The PDK used here is IHP SG13G2 with a modified .lib file: the timing, capacitance and power values were changed, while the .lef, .gds and wire RC files are unchanged. All results below are for the modified .lib, and differ from what the original PDK gives.

**src/rtl/uart_rx_wb_fetcher.sv**
```systemverilog
// uart_rx_wb_fetcher: Wishbone master that drains UART RX bytes into a first-word-fall-through byte FIFO
// Ports: wb_clk_i/wb_rst_n clock and async active-low reset; enable_i/uart_irq_i wake-up controls;
// m_* Wishbone master to the UART slave; rx_data_o/rx_valid_o/rx_ready_i downstream byte stream;
// fifo_level_o entries held; bus_err_o sticky bus timeout flag.
module uart_rx_wb_fetcher #(
  parameter logic [31:0] STATUS_ADDR = 32'h0000_0010,
  parameter logic [31:0] RXDATA_ADDR = 32'h0000_0000,
  parameter int RX_EMPTY_BIT = 1,
  parameter int FIFO_DEPTH = 8,
  parameter int POLL_CYCLES = 1024,
  parameter int TIMEOUT_CYCLES = 64
) (
  input  logic wb_clk_i,
  input  logic wb_rst_n,
  input  logic enable_i,
  input  logic uart_irq_i,
  output logic m_cyc_o,
  output logic m_stb_o,
  output logic m_we_o,
  output logic [3:0] m_sel_o,
  output logic [31:0] m_adr_o,
  output logic [31:0] m_dat_o,
  input  logic [31:0] m_dat_i,
  input  logic m_ack_i,
  output logic [7:0] rx_data_o,
  output logic rx_valid_o,
  input  logic rx_ready_i,
  output logic [$clog2(FIFO_DEPTH):0] fifo_level_o,
  output logic bus_err_o
);
  localparam int AW = $clog2(FIFO_DEPTH);
  localparam int LW = AW + 1;
  localparam int PW = POLL_CYCLES > 1 ? $clog2(POLL_CYCLES) : 1;
  localparam int TW = $clog2(TIMEOUT_CYCLES) + 1;
  typedef enum logic [1:0] {IDLE, RD_STAT, RD_DATA} state_t;
  state_t state, state_n;
  logic cyc, cyc_n, err, err_n, push, pop, full, room, poll_hit, trig;
  logic [PW-1:0] pcnt, pcnt_n;
  logic [TW-1:0] tcnt, tcnt_n;
  logic [7:0] mem [FIFO_DEPTH];
  logic [AW-1:0] wp, rp;
  logic [AW:0] level;
  logic unused_dat;
  assign unused_dat = ^m_dat_i;
  assign pop = rx_valid_o & rx_ready_i;
  assign full = level == LW'(FIFO_DEPTH);
  // a data read may be followed by another status read only if a slot is still free after its push
  assign room = pop | (level < LW'(FIFO_DEPTH - 1));
  assign poll_hit = (POLL_CYCLES != 0) && (pcnt == PW'(POLL_CYCLES - 1));
  assign trig = enable_i & (uart_irq_i | poll_hit);
  // In RD_STAT/RD_DATA, cyc=0 marks the one-cycle idle gap that precedes the bus cycle.
  always_comb begin
    state_n = state;
    cyc_n = cyc;
    err_n = err;
    pcnt_n = pcnt;
    tcnt_n = tcnt;
    push = 1'b0;
    if (state == IDLE) begin
      if (trig && !full) begin
        state_n = RD_STAT;
        cyc_n = 1'b1;
        pcnt_n = '0;
      end else if (!(trig && full && poll_hit)) begin
        pcnt_n = poll_hit ? '0 : pcnt + PW'(1);
      end
    end else if (!cyc) begin
      cyc_n = enable_i;
      state_n = enable_i ? state : IDLE;
    end else if (m_ack_i) begin
      cyc_n = 1'b0;
      tcnt_n = '0;
      push = state == RD_DATA;
      state_n = state == RD_STAT ? (m_dat_i[RX_EMPTY_BIT] ? IDLE : RD_DATA) :
                (enable_i && room ? RD_STAT : IDLE);
    end else if (tcnt == TW'(TIMEOUT_CYCLES - 1)) begin
      cyc_n = 1'b0;
      tcnt_n = '0;
      err_n = 1'b1;
      state_n = IDLE;
    end else begin
      tcnt_n = tcnt + TW'(1);
    end
  end
  always_ff @(posedge wb_clk_i or negedge wb_rst_n) begin
    if (!wb_rst_n) begin
      state <= IDLE;
      cyc <= 1'b0;
      err <= 1'b0;
      pcnt <= '0;
      tcnt <= '0;
      wp <= '0;
      rp <= '0;
      level <= '0;
    end else begin
      state <= state_n;
      cyc <= cyc_n;
      err <= err_n;
      pcnt <= pcnt_n;
      tcnt <= tcnt_n;
      wp <= wp + AW'(push);
      rp <= rp + AW'(pop);
      level <= level + LW'(push) - LW'(pop);
    end
  end
  always_ff @(posedge wb_clk_i) begin
    if (push) mem[wp] <= m_dat_i[7:0];
  end
  assign m_cyc_o = cyc;
  assign m_stb_o = cyc;
  assign m_we_o = 1'b0;
  assign m_sel_o = {4{cyc}};
  assign m_adr_o = cyc ? (state == RD_DATA ? RXDATA_ADDR : STATUS_ADDR) : '0;
  assign m_dat_o = '0;
  assign rx_valid_o = level != '0;
  assign rx_data_o = rx_valid_o ? mem[rp] : '0;
  assign fifo_level_o = level;
  assign bus_err_o = err;
endmodule

```
**config.mk**
```make
export PLATFORM = ihp-sg13g2
export DESIGN_NAME = uart_rx_wb_fetcher
export DESIGN_NICKNAME = d
export VERILOG_FILES = /design/src/rtl/uart_rx_wb_fetcher.sv
export SDC_FILE = /design/constraint.sdc
export NUM_CORES = 1
export LEC_CHECK = 0
export BUFFER_PORTS_ARGS = -buffer_cell sg13g2_buf_2
export CORE_MARGIN = 22
export CORE_UTILIZATION = 55
export DETAILED_ROUTE_END_ITERATION = 10
export HOLD_SLACK_MARGIN = 0.1
export LIB_FILES = /design/modified/sg13g2_stdcell_typ_1p20V_25C.lib
export PLACE_DENSITY = 0.82
export RECOVER_POWER = 50
export SLEW_MARGIN = 10
export SYNTH_ARGS = -nofsm -noshare
export SYNTH_HDL_FRONTEND = slang
export SYNTH_SLANG_ARGS = --single-unit
```
**constraint.sdc**
```tcl
create_clock -name wb_clk_i -period 1.6 [get_ports wb_clk_i]
set_clock_uncertainty 0.15 [all_clocks]
set_input_delay 0.24 -clock wb_clk_i [delete_from_list [all_inputs] [get_ports wb_clk_i]]
set_output_delay 0.24 -clock wb_clk_i [all_outputs]
set_load 0.005 [all_outputs]
```
**ihp-sg13g2_excerpts/config.mk**
```make
# Excerpt of ihp-sg13g2/config.mk
# A value set with ?= is a default, which the design's own settings replace.
export DONT_USE_CELLS += \
sg13g2_lgcp_1 \
sg13g2_sighold \
sg13g2_slgcp_1 \
sg13g2_dfrbp_2
export CORE_MARGIN ?= 17.5
export PLACE_DENSITY ?= 0.65
export MIN_ROUTING_LAYER    ?= Metal2
export MAX_ROUTING_LAYER    ?= Metal5
```
**ihp-sg13g2_excerpts/tech.lef**
```lef
# Excerpt of ihp-sg13g2/lef/sg13g2_tech.lef
LAYER Metal2
  TYPE ROUTING ;
  DIRECTION VERTICAL ;
  PITCH 0.48 ;
  WIDTH 0.20 ;
END Metal2
LAYER Metal3
  TYPE ROUTING ;
  DIRECTION HORIZONTAL ;
  PITCH 0.42 ;
  WIDTH 0.20 ;
END Metal3
LAYER Metal4
  TYPE ROUTING ;
  DIRECTION VERTICAL ;
  PITCH 0.48 ;
  WIDTH 0.20 ;
END Metal4
LAYER Metal5
  TYPE ROUTING ;
  DIRECTION HORIZONTAL ;
  PITCH 0.42 ;
  WIDTH 0.20 ;
END Metal5
# Excerpt of ihp-sg13g2/lef/sg13g2_stdcell.lef
SITE CoreSite
  CLASS CORE ;
  SIZE 0.48 BY 3.78 ;
END CoreSite
```
**ihp-sg13g2_excerpts/setRC.tcl**
```tcl
# Excerpt of ihp-sg13g2/setRC.tcl
# kohm/um and pF/um, for estimates until the routed wires are extracted.
set_layer_rc -layer Metal2 -resistance 2.53519E-03 -capacitance 1.69121E-04
set_layer_rc -layer Metal3 -resistance 1.54329E-03 -capacitance 1.82832E-04
set_layer_rc -layer Metal4 -resistance 6.31424E-04 -capacitance 1.66454E-04
set_layer_rc -layer Metal5 -resistance 6.84051E-04 -capacitance 8.57431E-05
set_wire_rc -signal -resistance 2.07259E-03 -capacitance 1.73072E-04
set_wire_rc -clock -resistance 2.48603E-03 -capacitance 1.44812E-04
```
**ihp-sg13g2_excerpts/modified/cells.lib**
```liberty
/* modified .lib: these are not the original PDK's values */
/* An excerpt, not the whole library; the values are the modified ones that the flow read. It holds,
   for a selection of cell families, the type with the most total area after synthesis of run 1. It
   also covers part of the worst setup path after synthesis of run 1. Some of that path's arcs have
   their delay table, with only the index points near the path's slews and loads. Of an arc's
   conditions, only those that set its delay on the path are kept. The other tables are samples, cut
   to their first index points. Everything else is left out. */
/* /design/modified/sg13g2_stdcell_typ_1p20V_25C.lib (modified) */
library (sg13g2_stdcell_typ_1p20V_25C) {
  delay_model : table_lookup;
  capacitive_load_unit (1,pf);
  leakage_power_unit : "1pW";
  time_unit : "1ns";
  voltage_unit : "1V";
  nom_voltage : 1.2;
  power_lut_template (POWER_7x7ds1) {
    variable_1 : input_transition_time;
    variable_2 : total_output_net_capacitance;
  }
  lu_table_template (TIMING_DELAY_7x7ds1) {
    variable_1 : input_net_transition;
    variable_2 : total_output_net_capacitance;
  }
  power_lut_template (passive_POWER_7x1ds1) {
    variable_1 : input_transition_time;
  }
  cell (sg13g2_a21oi_1) {
    area : 9.072;
    cell_leakage_power : 113.332;
    pin (Y) {
      direction : "output";
      function : "!((A1*A2)+B1)";
      timing () {
        related_pin : "A2";
        timing_sense : negative_unate;
        timing_type : combinational;
        cell_fall (TIMING_DELAY_7x7ds1) {
          index_1 ("0.0186, 0.0966, 0.174");
          index_2 ("0.001, 0.0234, 0.039");
          values ( \
            "0.0393538, 0.124419, 0.182028", \
            "0.0652727, 0.158025, 0.216112", \
            "0.0823103, 0.187131, 0.247556" \
          );
        }
      }
    }
    pin (A1) {
      direction : "input";
      capacitance : 0.00262211;
      rise_capacitance : 0.00259775;
      fall_capacitance : 0.00264647;
    }
    pin (A2) {
      direction : "input";
      capacitance : 0.00265306;
      rise_capacitance : 0.00269336;
      fall_capacitance : 0.00261275;
    }
    pin (B1) {
      direction : "input";
      capacitance : 0.00250411;
      rise_capacitance : 0.00256546;
      fall_capacitance : 0.00244278;
    }
  }
  cell (sg13g2_and2_1) {
    area : 9.072;
    cell_leakage_power : 211.919;
    pin (X) {
      direction : "output";
      function : "(A*B)";
      timing () {
        related_pin : "A";
        timing_sense : positive_unate;
        timing_type : combinational;
        cell_rise (TIMING_DELAY_7x7ds1) {
          index_1 ("0.0186, 0.0966, 0.174");
          index_2 ("0.001, 0.0234, 0.039");
          values ( \
            "0.0483972, 0.0986099, 0.130513", \
            "0.0718957, 0.122819, 0.154667", \
            "0.087316, 0.138842, 0.170855" \
          );
        }
      }
    }
    pin (A) {
      direction : "input";
      capacitance : 0.00226288;
      rise_capacitance : 0.00226449;
      fall_capacitance : 0.00226126;
    }
    pin (B) {
      direction : "input";
      capacitance : 0.00225715;
      rise_capacitance : 0.00230465;
      fall_capacitance : 0.00220964;
    }
  }
  cell (sg13g2_buf_1) {
    area : 7.2576;
    cell_leakage_power : 162.166;
    pin (X) {
      direction : "output";
      function : "A";
      internal_power () {
        related_pin : "A";
        rise_power (POWER_7x7ds1) {
          index_1 ("0.0186, 0.0966, 0.174");
          index_2 ("0.001, 0.0234, 0.039");
          values ( \
            "0.00668587, 0.00716557, 0.00715325", \
            "0.00636837, 0.00676156, 0.00685141", \
            "0.00641282, 0.00670126, 0.00671134" \
          );
        }
      }
    }
    pin (A) {
      direction : "input";
      capacitance : 0.00221812;
      rise_capacitance : 0.00224688;
      fall_capacitance : 0.00218937;
    }
  }
  cell (sg13g2_buf_2) {
    area : 9.072;
    pin (X) {
      direction : "output";
      function : "A";
      timing () {
        related_pin : "A";
        timing_sense : positive_unate;
        timing_type : combinational;
        cell_rise (TIMING_DELAY_7x7ds1) {
          index_1 ("0.0186, 0.0966, 0.174");
          index_2 ("0.0468, 0.078, 0.1296");
          values ( \
            "0.11863, 0.159769, 0.227403", \
            "0.15484, 0.195934, 0.263521", \
            "0.179003, 0.22016, 0.287831" \
          );
        }
      }
    }
    pin (A) {
      direction : "input";
      capacitance : 0.00256687;
      rise_capacitance : 0.00260974;
      fall_capacitance : 0.00252401;
    }
  }
  cell (sg13g2_buf_8) {
    area : 23.5872;
    pin (X) {
      direction : "output";
      function : "A";
      timing () {
        related_pin : "A";
        timing_sense : positive_unate;
        timing_type : combinational;
        cell_rise (TIMING_DELAY_7x7ds1) {
          index_1 ("0.0186, 0.0966, 0.174, 0.3294");
          index_2 ("0.001, 0.1872");
          values ( \
            "0.0525182, 0.120988", \
            "0.0880578, 0.157633", \
            "0.111179, 0.182601", \
            "0.144613, 0.22023" \
          );
        }
      }
    }
    pin (A) {
      direction : "input";
      capacitance : 0.00839446;
      rise_capacitance : 0.00853467;
      fall_capacitance : 0.00825427;
    }
  }
  cell (sg13g2_dfrbpq_1) {
    area : 48.9888;
    cell_leakage_power : 684.091;
    pin (Q) {
      direction : "output";
      function : "IQ";
      timing () {
        related_pin : "CLK";
        timing_sense : non_unate;
        timing_type : rising_edge;
        cell_rise (TIMING_DELAY_7x7ds1) {
          index_1 ("0.0186, 0.0966, 0.174");
          index_2 ("0.001, 0.0234");
          values ( \
            "0.129739, 0.183891", \
            "0.160923, 0.215553", \
            "0.182228, 0.236757" \
          );
        }
      }
    }
    pin (CLK) {
      direction : "input";
      capacitance : 0.00315744;
      rise_capacitance : 0.00338506;
      fall_capacitance : 0.00289187;
      internal_power () {
        rise_power (passive_POWER_7x1ds1) {
          index_1 ("0.0186, 0.0966");
          values ( \
            "0.0110468, 0.0106605" \
          );
        }
      }
    }
    pin (D) {
      direction : "input";
      capacitance : 0.00161837;
      rise_capacitance : 0.00160686;
      fall_capacitance : 0.00162988;
    }
    pin (RESET_B) {
      direction : "input";
      capacitance : 0.00579879;
      rise_capacitance : 0.00581011;
      fall_capacitance : 0.00578935;
    }
    ff (IQ,IQN) {
      clear : "RESET_B'";
      clocked_on : "CLK";
      next_state : "D";
    }
  }
  cell (sg13g2_inv_1) {
    area : 5.4432;
    cell_leakage_power : 76.2339;
    pin (Y) {
      direction : "output";
      function : "!(A)";
      timing () {
        related_pin : "A";
        timing_sense : negative_unate;
        timing_type : combinational;
        cell_rise (TIMING_DELAY_7x7ds1) {
          index_1 ("0.0186, 0.0966, 0.174");
          index_2 ("0.001, 0.0234, 0.039");
          values ( \
            "0.0183026, 0.0755582, 0.114042", \
            "0.0354517, 0.113367, 0.153384", \
            "0.0440188, 0.143317, 0.188001" \
          );
        }
      }
    }
    pin (A) {
      direction : "input";
      capacitance : 0.00240866;
      rise_capacitance : 0.00245213;
      fall_capacitance : 0.0023652;
    }
  }
  cell (sg13g2_mux2_1) {
    area : 18.144;
    cell_leakage_power : 465.581;
    pin (X) {
      direction : "output";
      function : "(!S*A0)+(S*A1)";
      internal_power () {
        related_pin : "S";
        rise_power (POWER_7x7ds1) {
          index_1 ("0.0186, 0.0966, 0.174");
          index_2 ("0.001, 0.0234");
          values ( \
            "0.0110737, 0.011538", \
            "0.0109622, 0.011403", \
            "0.0109242, 0.0112786" \
          );
        }
      }
    }
    pin (A0) {
      direction : "input";
      capacitance : 0.00294738;
      rise_capacitance : 0.00299239;
      fall_capacitance : 0.00290236;
    }
    pin (A1) {
      direction : "input";
      capacitance : 0.00305769;
      rise_capacitance : 0.00310251;
      fall_capacitance : 0.00301286;
    }
    pin (S) {
      direction : "input";
      capacitance : 0.00535333;
      rise_capacitance : 0.00540239;
      fall_capacitance : 0.00530427;
    }
  }
  cell (sg13g2_mux4_1) {
    area : 38.1024;
    pin (X) {
      direction : "output";
      function : "(A0*(!S0*!S1))+(A1*(S0*!S1))+(A2*(!S0*S1))+(A3*(S0*S1))";
      timing () {
        related_pin : "S0";
        timing_sense : negative_unate;
        timing_type : combinational;
        when : "(A2 * !A3 * S1)";
        cell_fall (TIMING_DELAY_7x7ds1) {
          index_1 ("0.0186, 0.0966");
          index_2 ("0.001, 0.0234");
          values ( \
            "0.255234, 0.36127", \
            "0.307101, 0.412953" \
          );
        }
      }
    }
    pin (A0) {
      direction : "input";
      capacitance : 0.00294934;
      rise_capacitance : 0.00299543;
      fall_capacitance : 0.00290326;
    }
    pin (A1) {
      direction : "input";
      capacitance : 0.00292532;
      rise_capacitance : 0.00296858;
      fall_capacitance : 0.00288208;
    }
    pin (A2) {
      direction : "input";
      capacitance : 0.00294791;
      rise_capacitance : 0.00299217;
      fall_capacitance : 0.00290366;
    }
    pin (A3) {
      direction : "input";
      capacitance : 0.00301338;
      rise_capacitance : 0.00305639;
      fall_capacitance : 0.00297035;
    }
    pin (S0) {
      direction : "input";
      capacitance : 0.00874371;
      rise_capacitance : 0.0104205;
      fall_capacitance : 0.00706691;
    }
    pin (S1) {
      direction : "input";
      capacitance : 0.00531913;
      rise_capacitance : 0.0053777;
      fall_capacitance : 0.00526057;
    }
  }
  cell (sg13g2_nand2_1) {
    area : 7.2576;
    cell_leakage_power : 76.3709;
    pin (Y) {
      direction : "output";
      function : "!(A*B)";
    }
    pin (A) {
      direction : "input";
      capacitance : 0.0031168;
      rise_capacitance : 0.00316185;
      fall_capacitance : 0.00307176;
    }
    pin (B) {
      direction : "input";
      capacitance : 0.00321637;
      rise_capacitance : 0.00334371;
      fall_capacitance : 0.00308902;
    }
  }
  cell (sg13g2_nand2b_1) {
    area : 9.072;
    pin (Y) {
      direction : "output";
      function : "!(!A_N*B)";
      timing () {
        related_pin : "B";
        timing_sense : negative_unate;
        timing_type : combinational;
        cell_rise (TIMING_DELAY_7x7ds1) {
          index_1 ("0.0186, 0.0966, 0.174");
          index_2 ("0.001, 0.0234");
          values ( \
            "0.0190944, 0.0660557", \
            "0.0382076, 0.0976944", \
            "0.0483064, 0.12299" \
          );
        }
      }
    }
    pin (A_N) {
      direction : "input";
      capacitance : 0.00242155;
      rise_capacitance : 0.00245387;
      fall_capacitance : 0.00238924;
    }
    pin (B) {
      direction : "input";
      capacitance : 0.0032674;
      rise_capacitance : 0.00339521;
      fall_capacitance : 0.0031396;
    }
  }
  cell (sg13g2_nor3_1) {
    area : 9.072;
    cell_leakage_power : 150.233;
    pin (Y) {
      direction : "output";
      function : "!(A+B+C)";
      timing () {
        related_pin : "A";
        timing_sense : negative_unate;
        timing_type : combinational;
        cell_rise (TIMING_DELAY_7x7ds1) {
          index_1 ("0.0186, 0.0966");
          index_2 ("0.001, 0.0234");
          values ( \
            "0.0667869, 0.239774", \
            "0.0890358, 0.263596" \
          );
        }
      }
    }
    pin (A) {
      direction : "input";
      capacitance : 0.00249911;
      rise_capacitance : 0.00246521;
      fall_capacitance : 0.00253301;
    }
    pin (B) {
      direction : "input";
      capacitance : 0.00250848;
      rise_capacitance : 0.0025005;
      fall_capacitance : 0.00251646;
    }
    pin (C) {
      direction : "input";
      capacitance : 0.00240597;
      rise_capacitance : 0.00247023;
      fall_capacitance : 0.00234171;
    }
  }
  cell (sg13g2_o21ai_1) {
    area : 9.072;
    cell_leakage_power : 151.968;
    pin (Y) {
      direction : "output";
      function : "!((A1+A2)*B1)";
      timing () {
        related_pin : "A1";
        timing_sense : negative_unate;
        timing_type : combinational;
        cell_rise (TIMING_DELAY_7x7ds1) {
          index_1 ("0.0186, 0.0966, 0.174");
          index_2 ("0.001, 0.0234");
          values ( \
            "0.078873, 0.26388", \
            "0.112511, 0.302118", \
            "0.134383, 0.334843" \
          );
        }
      }
    }
    pin (A1) {
      direction : "input";
      capacitance : 0.00276467;
      rise_capacitance : 0.00284063;
      fall_capacitance : 0.00268871;
    }
    pin (A2) {
      direction : "input";
      capacitance : 0.00273929;
      rise_capacitance : 0.00289258;
      fall_capacitance : 0.002586;
    }
    pin (B1) {
      direction : "input";
      capacitance : 0.0026319;
      rise_capacitance : 0.00270569;
      fall_capacitance : 0.0025581;
    }
  }
  cell (sg13g2_or2_1) {
    area : 9.072;
    cell_leakage_power : 230.939;
    pin (X) {
      direction : "output";
      function : "(A+B)";
      timing () {
        related_pin : "A";
        timing_sense : positive_unate;
        timing_type : combinational;
        cell_rise (TIMING_DELAY_7x7ds1) {
          index_1 ("0.0186, 0.0966");
          index_2 ("0.001, 0.0234, 0.039");
          values ( \
            "0.0631307, 0.137022, 0.185667", \
            "0.104754, 0.179231, 0.227936" \
          );
        }
      }
    }
    pin (A) {
      direction : "input";
      capacitance : 0.00212313;
      rise_capacitance : 0.002115;
      fall_capacitance : 0.00213124;
    }
    pin (B) {
      direction : "input";
      capacitance : 0.00197552;
      rise_capacitance : 0.00202011;
      fall_capacitance : 0.00193093;
    }
  }
  cell (sg13g2_tiehi) {
    area : 7.2576;
    cell_leakage_power : 58.0661;
    pin (L_HI) {
      direction : "output";
      function : "1";
    }
  }
  cell (sg13g2_xnor2_1) {
    area : 14.5152;
    cell_leakage_power : 210.348;
    pin (Y) {
      direction : "output";
      function : "!(A^B)";
      timing () {
        related_pin : "A";
        timing_sense : non_unate;
        timing_type : combinational;
        cell_rise (TIMING_DELAY_7x7ds1) {
          index_1 ("0.0186, 0.0966");
          index_2 ("0.001, 0.0234, 0.039");
          values ( \
            "0.0652753, 0.223698, 0.331616", \
            "0.0983254, 0.2623, 0.370655" \
          );
        }
      }
    }
    pin (A) {
      direction : "input";
      capacitance : 0.00562179;
      rise_capacitance : 0.00565498;
      fall_capacitance : 0.0055886;
    }
    pin (B) {
      direction : "input";
      capacitance : 0.00508831;
      rise_capacitance : 0.00510961;
      fall_capacitance : 0.00506701;
    }
  }
}
```
(results with the modified .lib)
Word-level counts from Yosys, hierarchy flattened
Memory sizes are Yosys's and may differ from the RTL's.
Cells that the tools add are included.
Widths: inputs -> output; s select.
{"block": "word_totals", "register_bits": 31, "mem_bits_rw": 64, "output_inout_bits": 85, "word_cells": 69, "memories": 1}
{"block": "classes", "addsub": 6, "magnitude_cmp": 1, "n_eq_ne": 9, "mux": 27, "bitwise": 6, "reduce_logical": 11}
{"name": "mem", "words": 8, "width": 8, "rd": 1, "rd_clocked_by_memory_dff": 0, "write_ports": 1, "line": "40", "rtl": "logic [7:0] mem [FIFO_DEPTH];"}
{"op": "$mux 10", "n": 3}
{"op": "$mux 2", "n": 8}
{"op": "$mux 7", "n": 2}
{"op": "$mux 1", "n": 11}
{"op": "$add 10x1->10 const B", "n": 1}
{"op": "$eq 10x10->1 const B", "n": 1}
{"op": "$mux 5", "n": 2}
{"op": "$mux 8", "n": 1}
{"op": "$add 7x1->7 const B", "n": 1}
{"op": "$eq 7x6->1 const B", "n": 1}
{"op": "$add 3x1->3", "n": 2}
{"op": "$add 4x1->4", "n": 1}
{"op": "$eq 4x4->1 const B", "n": 1}
{"op": "$logic_and 1x1->1", "n": 4}
{"op": "$lt 4x3->1 const B", "n": 1}
{"op": "$ne 4x2->1 const B", "n": 1}
{"op": "$reduce_and 2->1", "n": 2}
{"op": "$reduce_and 4->1", "n": 1}
{"op": "$reduce_bool 4->1", "n": 1}
{"op": "$sub 4x1->4", "n": 1}
{"op": "$ne 3x1->1 const B", "n": 1}
{"op": "$reduce_and 3->1", "n": 1}
{"op": "$and 1x1->1", "n": 2}
{"op": "$eq 2x1->1 const B", "n": 1}
{"op": "other kinds (7)", "n": 9}

Logic depth before layout (Yosys ltp)
Gate-level depths: netlist of run 1.
{"block": "logic_depth", "word_depth": 9, "ltp_mapped": 9, "ltp_nobuf": 5}

Least setup slack after synthesis of run 1
Ideal clock, no wire load.
{"block": "synth_path", "path_kind": "reg2out", "from": "reg rp[2]", "to": "out rx_data_o[6]", "arrival_ps": 818, "required_time_ps": 1210, "slack_ps": 392, "path_stages_with_launch": 6, "n_path_buf": 2, "cell_sequence": "dfrbpq_1 -> buf_2 -> buf_8 -> mux4_1 -> nand2b_1 -> a21oi_1"}
{"block": "synth_via", "elab_chain_len": 2}
{"element": "start, declared", "line": "41", "rtl": "logic [AW-1:0] wp, rp;"}
{"element": "start signal, assigned", "line": "102", "rtl": "rp <= rp + AW'(pop);"}
{"element": "$mem_v2 8x8"}
{"element": "$mux 8", "line": "116", "rtl": "assign rx_data_o = rx_valid_o ? mem[rp] : '0;"}
{"element": "end, declared", "line": "25", "rtl": "output logic [7:0] rx_data_o,"}
No other way between the ends.

Worst setup path after layout of run 1
{"block": "layout_path", "from": "reg rp[0]", "to": "out rx_data_o[1]"}
Same word-level chain as after synthesis.

Use of the excerpt's cells after synthesis of run 1
{"cell_type": "dfrbpq_1", "n": 95, "total_area_um2": 4653.9}
{"cell_type": "mux2_1", "n": 61, "total_area_um2": 1106.8}
{"cell_type": "mux4_1", "n": 16, "total_area_um2": 609.6}
{"cell_type": "buf_1", "n": 82, "total_area_um2": 595.1}
{"cell_type": "nand2_1", "n": 34, "total_area_um2": 246.8}
{"cell_type": "o21ai_1", "n": 27, "total_area_um2": 244.9}
{"cell_type": "a21oi_1", "n": 25, "total_area_um2": 226.8}
{"cell_type": "buf_8", "n": 5, "total_area_um2": 117.9}
{"cell_type": "nand2b_1", "n": 12, "total_area_um2": 108.9}
{"cell_type": "xnor2_1", "n": 7, "total_area_um2": 101.6}
{"cell_type": "nor3_1", "n": 11, "total_area_um2": 99.8}
{"cell_type": "inv_1", "n": 15, "total_area_um2": 81.6}
{"cell_type": "buf_2", "n": 7, "total_area_um2": 63.5}
{"cell_type": "and2_1", "n": 6, "total_area_um2": 54.4}
{"cell_type": "or2_1", "n": 2, "total_area_um2": 18.1}
{"cell_type": "tiehi", "n": 1, "total_area_um2": 7.3}
{"cell_type": "types not in the excerpt (19)", "n": 77, "total_area_um2": 861.5}
{"cell_type": "total", "n": 483, "total_area_um2": 9198.7}

Worst setup path after synthesis of run 1, arc by arc
Ideal clock, no wire load.
{"block": "synth_launch", "path_kind": "reg2out", "launch_clk_at_ns": 0.0000}
{"cell_type": "dfrbpq_1", "pins": "CLK->Q", "edges": "rise->rise", "input_slew_ns": 0.0000, "load_pF": 0.0026, "cell_delay_ns": 0.1262, "out_arrival_ns": 0.1262}
{"cell_type": "buf_2", "pins": "A->X", "edges": "rise->rise", "input_slew_ns": 0.0194, "load_pF": 0.0815, "cell_delay_ns": 0.1647, "out_arrival_ns": 0.2909}
{"cell_type": "buf_8", "pins": "A->X", "edges": "rise->rise", "input_slew_ns": 0.1637, "load_pF": 0.0994, "cell_delay_ns": 0.1457, "out_arrival_ns": 0.4366}
{"cell_type": "mux4_1", "pins": "S0->X", "edges": "rise->fall", "input_slew_ns": 0.0623, "load_pF": 0.0031, "cell_delay_ns": 0.2944, "out_arrival_ns": 0.7310}
{"cell_type": "nand2b_1", "pins": "B->Y", "edges": "fall->rise", "input_slew_ns": 0.0510, "load_pF": 0.0027, "cell_delay_ns": 0.0310, "out_arrival_ns": 0.7620}
{"cell_type": "a21oi_1", "pins": "A2->Y", "edges": "rise->fall", "input_slew_ns": 0.0234, "load_pF": 0.0050, "cell_delay_ns": 0.0562, "out_arrival_ns": 0.8183}
{"block": "synth_capture", "arrival_ns": 0.8183, "required_time_ns": 1.2100, "slack_ns": 0.3917}

(results with the modified .lib)
==> flow_summary.ini, run 1 <==
[timing]
fin_setup_tns_ns = 0
setup_viol = 0
rsz0062_at_grt = false
fin_ws_ns = 0.0979
hold_slack_ns = 0.104
drv_fanout = 1
slew_violations = 0
max-slew-margin-rel = 0.903
fmax_mhz = 666
period_needed_ns = 1.50
fin_crit_sh = 0.939
tightest_slew_ns = 0.244
hold_viol_final = 0

[run_status]
status = finished, violations left
violations = fanout limit

[global_routing]
grt_pass1_vias = 3521
grt_overflow = 0
antenna_found_initial = 0
grt_pass1_wl_um = 24800
grt_use_total = 0.0729
grt_max_degree = 17

[cts]
clock_sinks = 95
cts_root_buf = buf_4
clkTransAtPathRegs_ns = 0.03
cts_buffers = 17
clk_latency_ns = 0.31
cts_tree = built
htreeDepth = 4
clock_path_buffers = 2

[routing]
antenna_left = 0
via_per_inst = 5.67
drc = 0
post_drt_wl_per_cell_um = 26.5
drt_iter0_drc = 218
drtPass1Iterations = 4
routed_wl_um = 16000
num_vias = 3417

[place]
place_ws_ns = 0.214
placed_cells = 567
place.gp.congestion = 0.533
io_buffers = 34
dp_hpwl_um = 12000

[logic_synthesis]
syn_area_per_cell_um2 = 19.0
yosysWarnings = 1
synthTopCellsByArea = dfrbpq_1, mux2_1, mux4_1
ys_types = 35
ys_ff_latch = 95
synth_top_area_frac = 0.506
yosys.area.top_type = dfrbpq_1
synthCells = 483
ys_seq_area_frac = 0.506
syn_area_um2 = 9200

[run]
drv_cap = 0

[critical_path]
crit_path_max_fanout = 8
critical_path_class = flip-flop to primary output
cpPeakStageDelay_ns = 0.24
setup.worst_path.end_class = primary output
path_cells = buf_4 > mux4_1 > nand2b_1 > a21oi_1 > buf_2
cp.arrival_ns = 1.11
cp_slowest_cell = dfrbpq_1
required_ns = 1.21
crit_path_start_kind = flip-flop

[layout]
antenna_cells = 0
layout_commonest_cell = dfrbpq_1
area_growth_pct = 13.5
mostFrequentLayoutCells = dfrbpq_1, tielo, tiehi
finish.utilization = 0.629
nNetsFinal = 642
finalNonFillerCells = 603
layout-drive-gt1-share = 0.0929

[floorplan]
initial_core_util = 0.554
io_pins = 123
dieHeight_um = 173
fp.dieW_um = 173
rows = 34
fp.dieArea_um2 = 30000
well_tap_count = 0
coreArea_um2 = 16600

[power]
power_frac_comb = 0.267
switching_share = 0.220
power_density_nw_per_um2 = 784
power.internal_mw = 6.38
pwr-share-clk = 0.184
ir_drop_mv = 11.7
leakage_nw = 505
p_switching_mw = 1.80
seqPwrFrac = 0.548

[hold_path]
hp-class = flip-flop to flip-flop
path summary, 6_finish.rpt:
kind / startpoint / endpoint / slack, ns / cells after the start
worst max-delay path: rp[0] / rx_data_o[1] / 0.1 / 5
worst min-delay path: mem[7][1] / mem[7][1] / 0.10 / 2
max in group asynchronous: wb_rst_n / pcnt[3] / 0.62 / 3
worst min register to register: mem[7][1] / mem[7][1] / 0.10 / 2
min in group asynchronous: wb_rst_n / state[1] / 0.38 / 2
worst max register to register: state[1] / mem[5][5] / 0.24 / 5
through the flow:
step | instance area [um^2] | power [mW]
final | 10400 | 8.18
after global routing | 10400 | 8.52
after CTS | 10400 | 8.20
after detailed placement | 9750 | 6.65
after global placement | 9750 | 6.54
after floorplan | 10100 | 6.23
flip-flops by register name (all words and copies together), names as in the netlist:
| signal | count |
|---|---|
| mem | 64 |
| rp | 3 |
| fifo_level_o | 4 |
| pcnt | 10 |
| state | 2 |
| tcnt | 7 |
| wp | 3 |
| bus_err_o | 1 |
| m_cyc_o | 1 |
cells by family (layout without fill, tap and decap cells):
family | count (synthesis) | after routing | synth area share
flops | 95 | 95 | 0.506
xor+xnor | 8 | 8 | 0.0126
mux | 77 | 77 | 0.187
simple gates | 116 | 116 | 0.114
compound gates | 63 | 63 | 0.0653
buf+inv | 122 | 116 | 0.114
other cells | 2 | 128 | 0.00158
power by group through the flow:
stage	clock, mW	combinational [mW]	sequential, mW
floorplan	0	1.89	4.34
global placement	0	2.06	4.48
detailed placement	0	2.13	4.52
CTS	1.53	2.18	4.49
global route	1.61	2.37	4.55
finish	1.51	2.19	4.49
per-layer routing:
metal	routed length, um	share of wire	global-route usage	vias to the layer above
Metal1	-	-	-	1803
Metal2	9500	0.59	0.204	1553
Metal3	6190	0.39	0.100	61
Metal4	301	0.019	0.000450	0
Metal5	0	0	0	-
worst max-delay path, delay by kind of cell, from the launching register on:
kind	cells	cell delay, ns
buffers and inverters	2	0.27
multiplexers	1	0.19
AO/OA/AOI/OAI	1	0.07
flip-flops	1	0.24
AND/OR/NAND/NOR	1	0.03
repair_timing:
item	4_1_cts	5_1_grt
endpoints found under the setup margin	7	7
setup buffers	0	1
hold endpoints to repair	78	0
hold buffers	17	0
gates resized for setup	2	1
synthesized netlist by cell type:
cell type   n
a21o_1      1
a21oi_1    25
a21oi_2     1
a221oi_1    1
a22oi_1     8
and2_1      6
and3_1      2
and4_1      1
buf_1      82
buf_2       7
buf_4      13
buf_8       5
dfrbpq_1   95
inv_1      15
mux2_1     61
mux4_1     16
nand2_1    34
nand2_2     1
nand2b_1   12
nand3_1    12
nand3b_1    4
nand4_1     6
nor2_1     11
nor2b_1     5
nor2b_2     1
nor3_1     11
nor3_2      2
nor4_1      5
nor4_2      1
o21ai_1    27
or2_1       2
tiehi       1
tielo       1
xnor2_1     7
xor2_1      1
layout make-up:
class,instances,area (um^2)
fillers,778,6160
flip-flops and latches,95,4660
multi-input cells,264,3490
tie cells,128,929
repair buffers,83,873
clock buffers,18,406
inverters,15,81.6
No activity file was read; power rests on OpenSTA's default activity.
==> run 2: changes to the inputs <==
CORE_UTILIZATION = 35   (was 55)
PLACE_DENSITY = not set   (was 0.82)
(results with the modified .lib)
==> run 2 against run 1 <==
Net effect: the flow still finishes with violations (fanout limit); fmax fell by 2.7%; non-clock buffer count did not move; clock power rose by 66%; flip-flop and latch count did not move; worst setup slack got worse by 0.042 ns; largest power group unchanged.
==> flow_summary.ini, run 2 (synthesis gave the netlist of run 1 again) <==
[run_status]
status = finished, violations left
violations = fanout limit

[layout]
area_growth_pct = 16.9
layout-drive-gt1-share = 0.0896
seq_area_um2 = 4660
largestRegisters = mem (64), pcnt (10), tcnt (7)
nNetsFinal = 642
layout_commonest_cell = dfrbpq_1
largest_reg_flops = 64
multiInputGateArea_um2 = 3490
mostFrequentLayoutCells = dfrbpq_1, tielo, tiehi
antenna_cells = 0
fillCellCount = 1522
largest_register = mem
final_area_um2 = 10800

[floorplan]
fp.dieArea_um2 = 42500
initial_core_util = 0.358
fp.dieW_um = 206
io_pins = 123
well_tap_count = 0
dieHeight_um = 206
coreArea_um2 = 25700
rows = 42

[global_routing]
grt_pass1_vias = 3629
grt_overflow = 0
grt_pass1_wl_um = 25100
antenna_found_initial = 0
grt_max_degree = 17
grt_use_total = 0.0522

[timing]
setup_viol = 0
drv_fanout = 1
fin_ws_ns = 0.0557
slew_violations = 0
rsz0062_at_grt = true
max-slew-margin-rel = 0.886
tightest_slew_ns = 0.285
fmax_mhz = 648
fin_crit_sh = 0.965
hold_viol_final = 0
period_needed_ns = 1.54

[cts]
htreeDepth = 4
cts_root_buf = buf_8
clkTransAtPathRegs_ns = 0.03
cts_tree = built
clk_latency_ns = 0.28
clock_sinks = 95
clock_path_buffers = 2
cts_buffers = 17

[critical_path]
ff2ff_setup_slack_ns = 0.10
rr_endpoint = mem[4][2]
cp.arrival_ns = 1.15
required_ns = 1.21
setup.worst_path.end_class = primary output
cpPeakStageDelay_ns = 0.31
crit_start = rp[2]
crit_path_max_fanout = 7
path_cells = buf_4 > mux4_1 > nand2b_1 > a21oi_1 > buf_2
reg2reg_depth = 5
crit_path_start_kind = flip-flop
r2r_start = state[1]
critical_path_class = flip-flop to primary output
cp_slowest_cell = mux4_1

[place]
io_buffers = 34
place.gp.congestion = 0.575
placed_area_um2 = 9730
dp_hpwl_um = 12300
place_ws_ns = 0.191

[power]
ir_drop_mv = 7.18
pwr-share-clk = 0.275
switching_share = 0.210
leakage_nw = 1060
p_switching_mw = 1.91
fin_total_pwr_mw = 9.12
seqPwrFrac = 0.493
power.internal_mw = 7.20
power_frac_comb = 0.232
power_density_nw_per_um2 = 848

[routing]
antenna_left = 0
drc = 0
drt_iter0_drc = 143
post_drt_wl_per_cell_um = 27.5
routed_wl_um = 16600
wl_metal3_um = 7250
num_vias = 3384
wl_metal2_um = 9220
via_per_inst = 5.61
drtPass1Iterations = 4
route.metal4.wl_um = 120

[hold_path]
hp-class = flip-flop to flip-flop
holdPathEnd = wp[2]
hp-start = wp[2]
worstHoldPathCells = 2

[run]
drv_cap = 0
run 2: cell count changes in the layout (fill, tap and decap cells not counted), moves of 2 or more:
cell    before  now
buf_16       0   16
buf_1       35   37
buf_4        5    3
buf_8       19    2
run 2: power groups by stage:
stage | logic [mW] | registers (mW) | clock network [mW]
CTS | 2.16 | 4.49 | 2.54
global placement | 2.08 | 4.49 | 0
detailed placement | 2.12 | 4.51 | 0
global route | 2.31 | 4.55 | 2.62
finish | 2.12 | 4.49 | 2.51
floorplan | 1.89 | 4.34 | 0
run 2: metrics by stage:
stage / utilization / setup TNS, ns / hold WS, ns / instances
finish: 0.419 / 0 / 0.106 / 603
detailed placement: 0.379 / 0 / 0.0819 / 568
CTS: 0.420 / 0 / 0.106 / 603
global placement: 0.379 / 0 / 0.0823 / 568
global route: 0.419 / -0.00957 / 0.117 / 603
floorplan: - / 0 / 0.0678 / 609
run 2: area by class of cell:
cell class | count | area share
Timing Repair Buffer | 83 | 0.0776
Sequential cell | 95 | 0.433
Inverter | 15 | 0.00759
Clock buffer | 18 | 0.0710
Tie cell | 128 | 0.0864
Multi-Input combinational cell | 264 | 0.325
run 2: worst max path at each step:
stage,end,slack [ns]
after CTS,rx_data_o[2],0.03
final,rx_data_o[2],0.06
after detailed placement,rx_data_o[0],0.19
after floorplan,rx_data_o[6],0.39
after global placement,rx_data_o[2],0.19
after global routing,rx_data_o[0],-0.004
run 2: metal layers:
layer | GRT usage | vias to the layer above | part of all wire
Metal1 | - | 1804 | -
Metal2 | 0.130 | 1553 | 0.56
Metal3 | 0.0836 | 27 | 0.44
Metal4 | 0 | 0 | 0.0072
Metal5 | 0 | - | 0
run 2: repair_timing:
action,CTS,global route
cloned,0,0
setup endpoints to repair,6,6
gates resized for setup,2,1
setup buffers,0,0
hold endpoints to repair,65,0
hold buffers,17,0
run 2: critical path, delay by kind of cell, from the launching register on:
kind / cells / cell delay, ns
AOI/OAI and AO/OA: 1 / 0.06
buffers and inverters: 2 / 0.25
DFF: 1 / 0.23
muxes: 1 / 0.31
and+or+nand+nor: 1 / 0.04
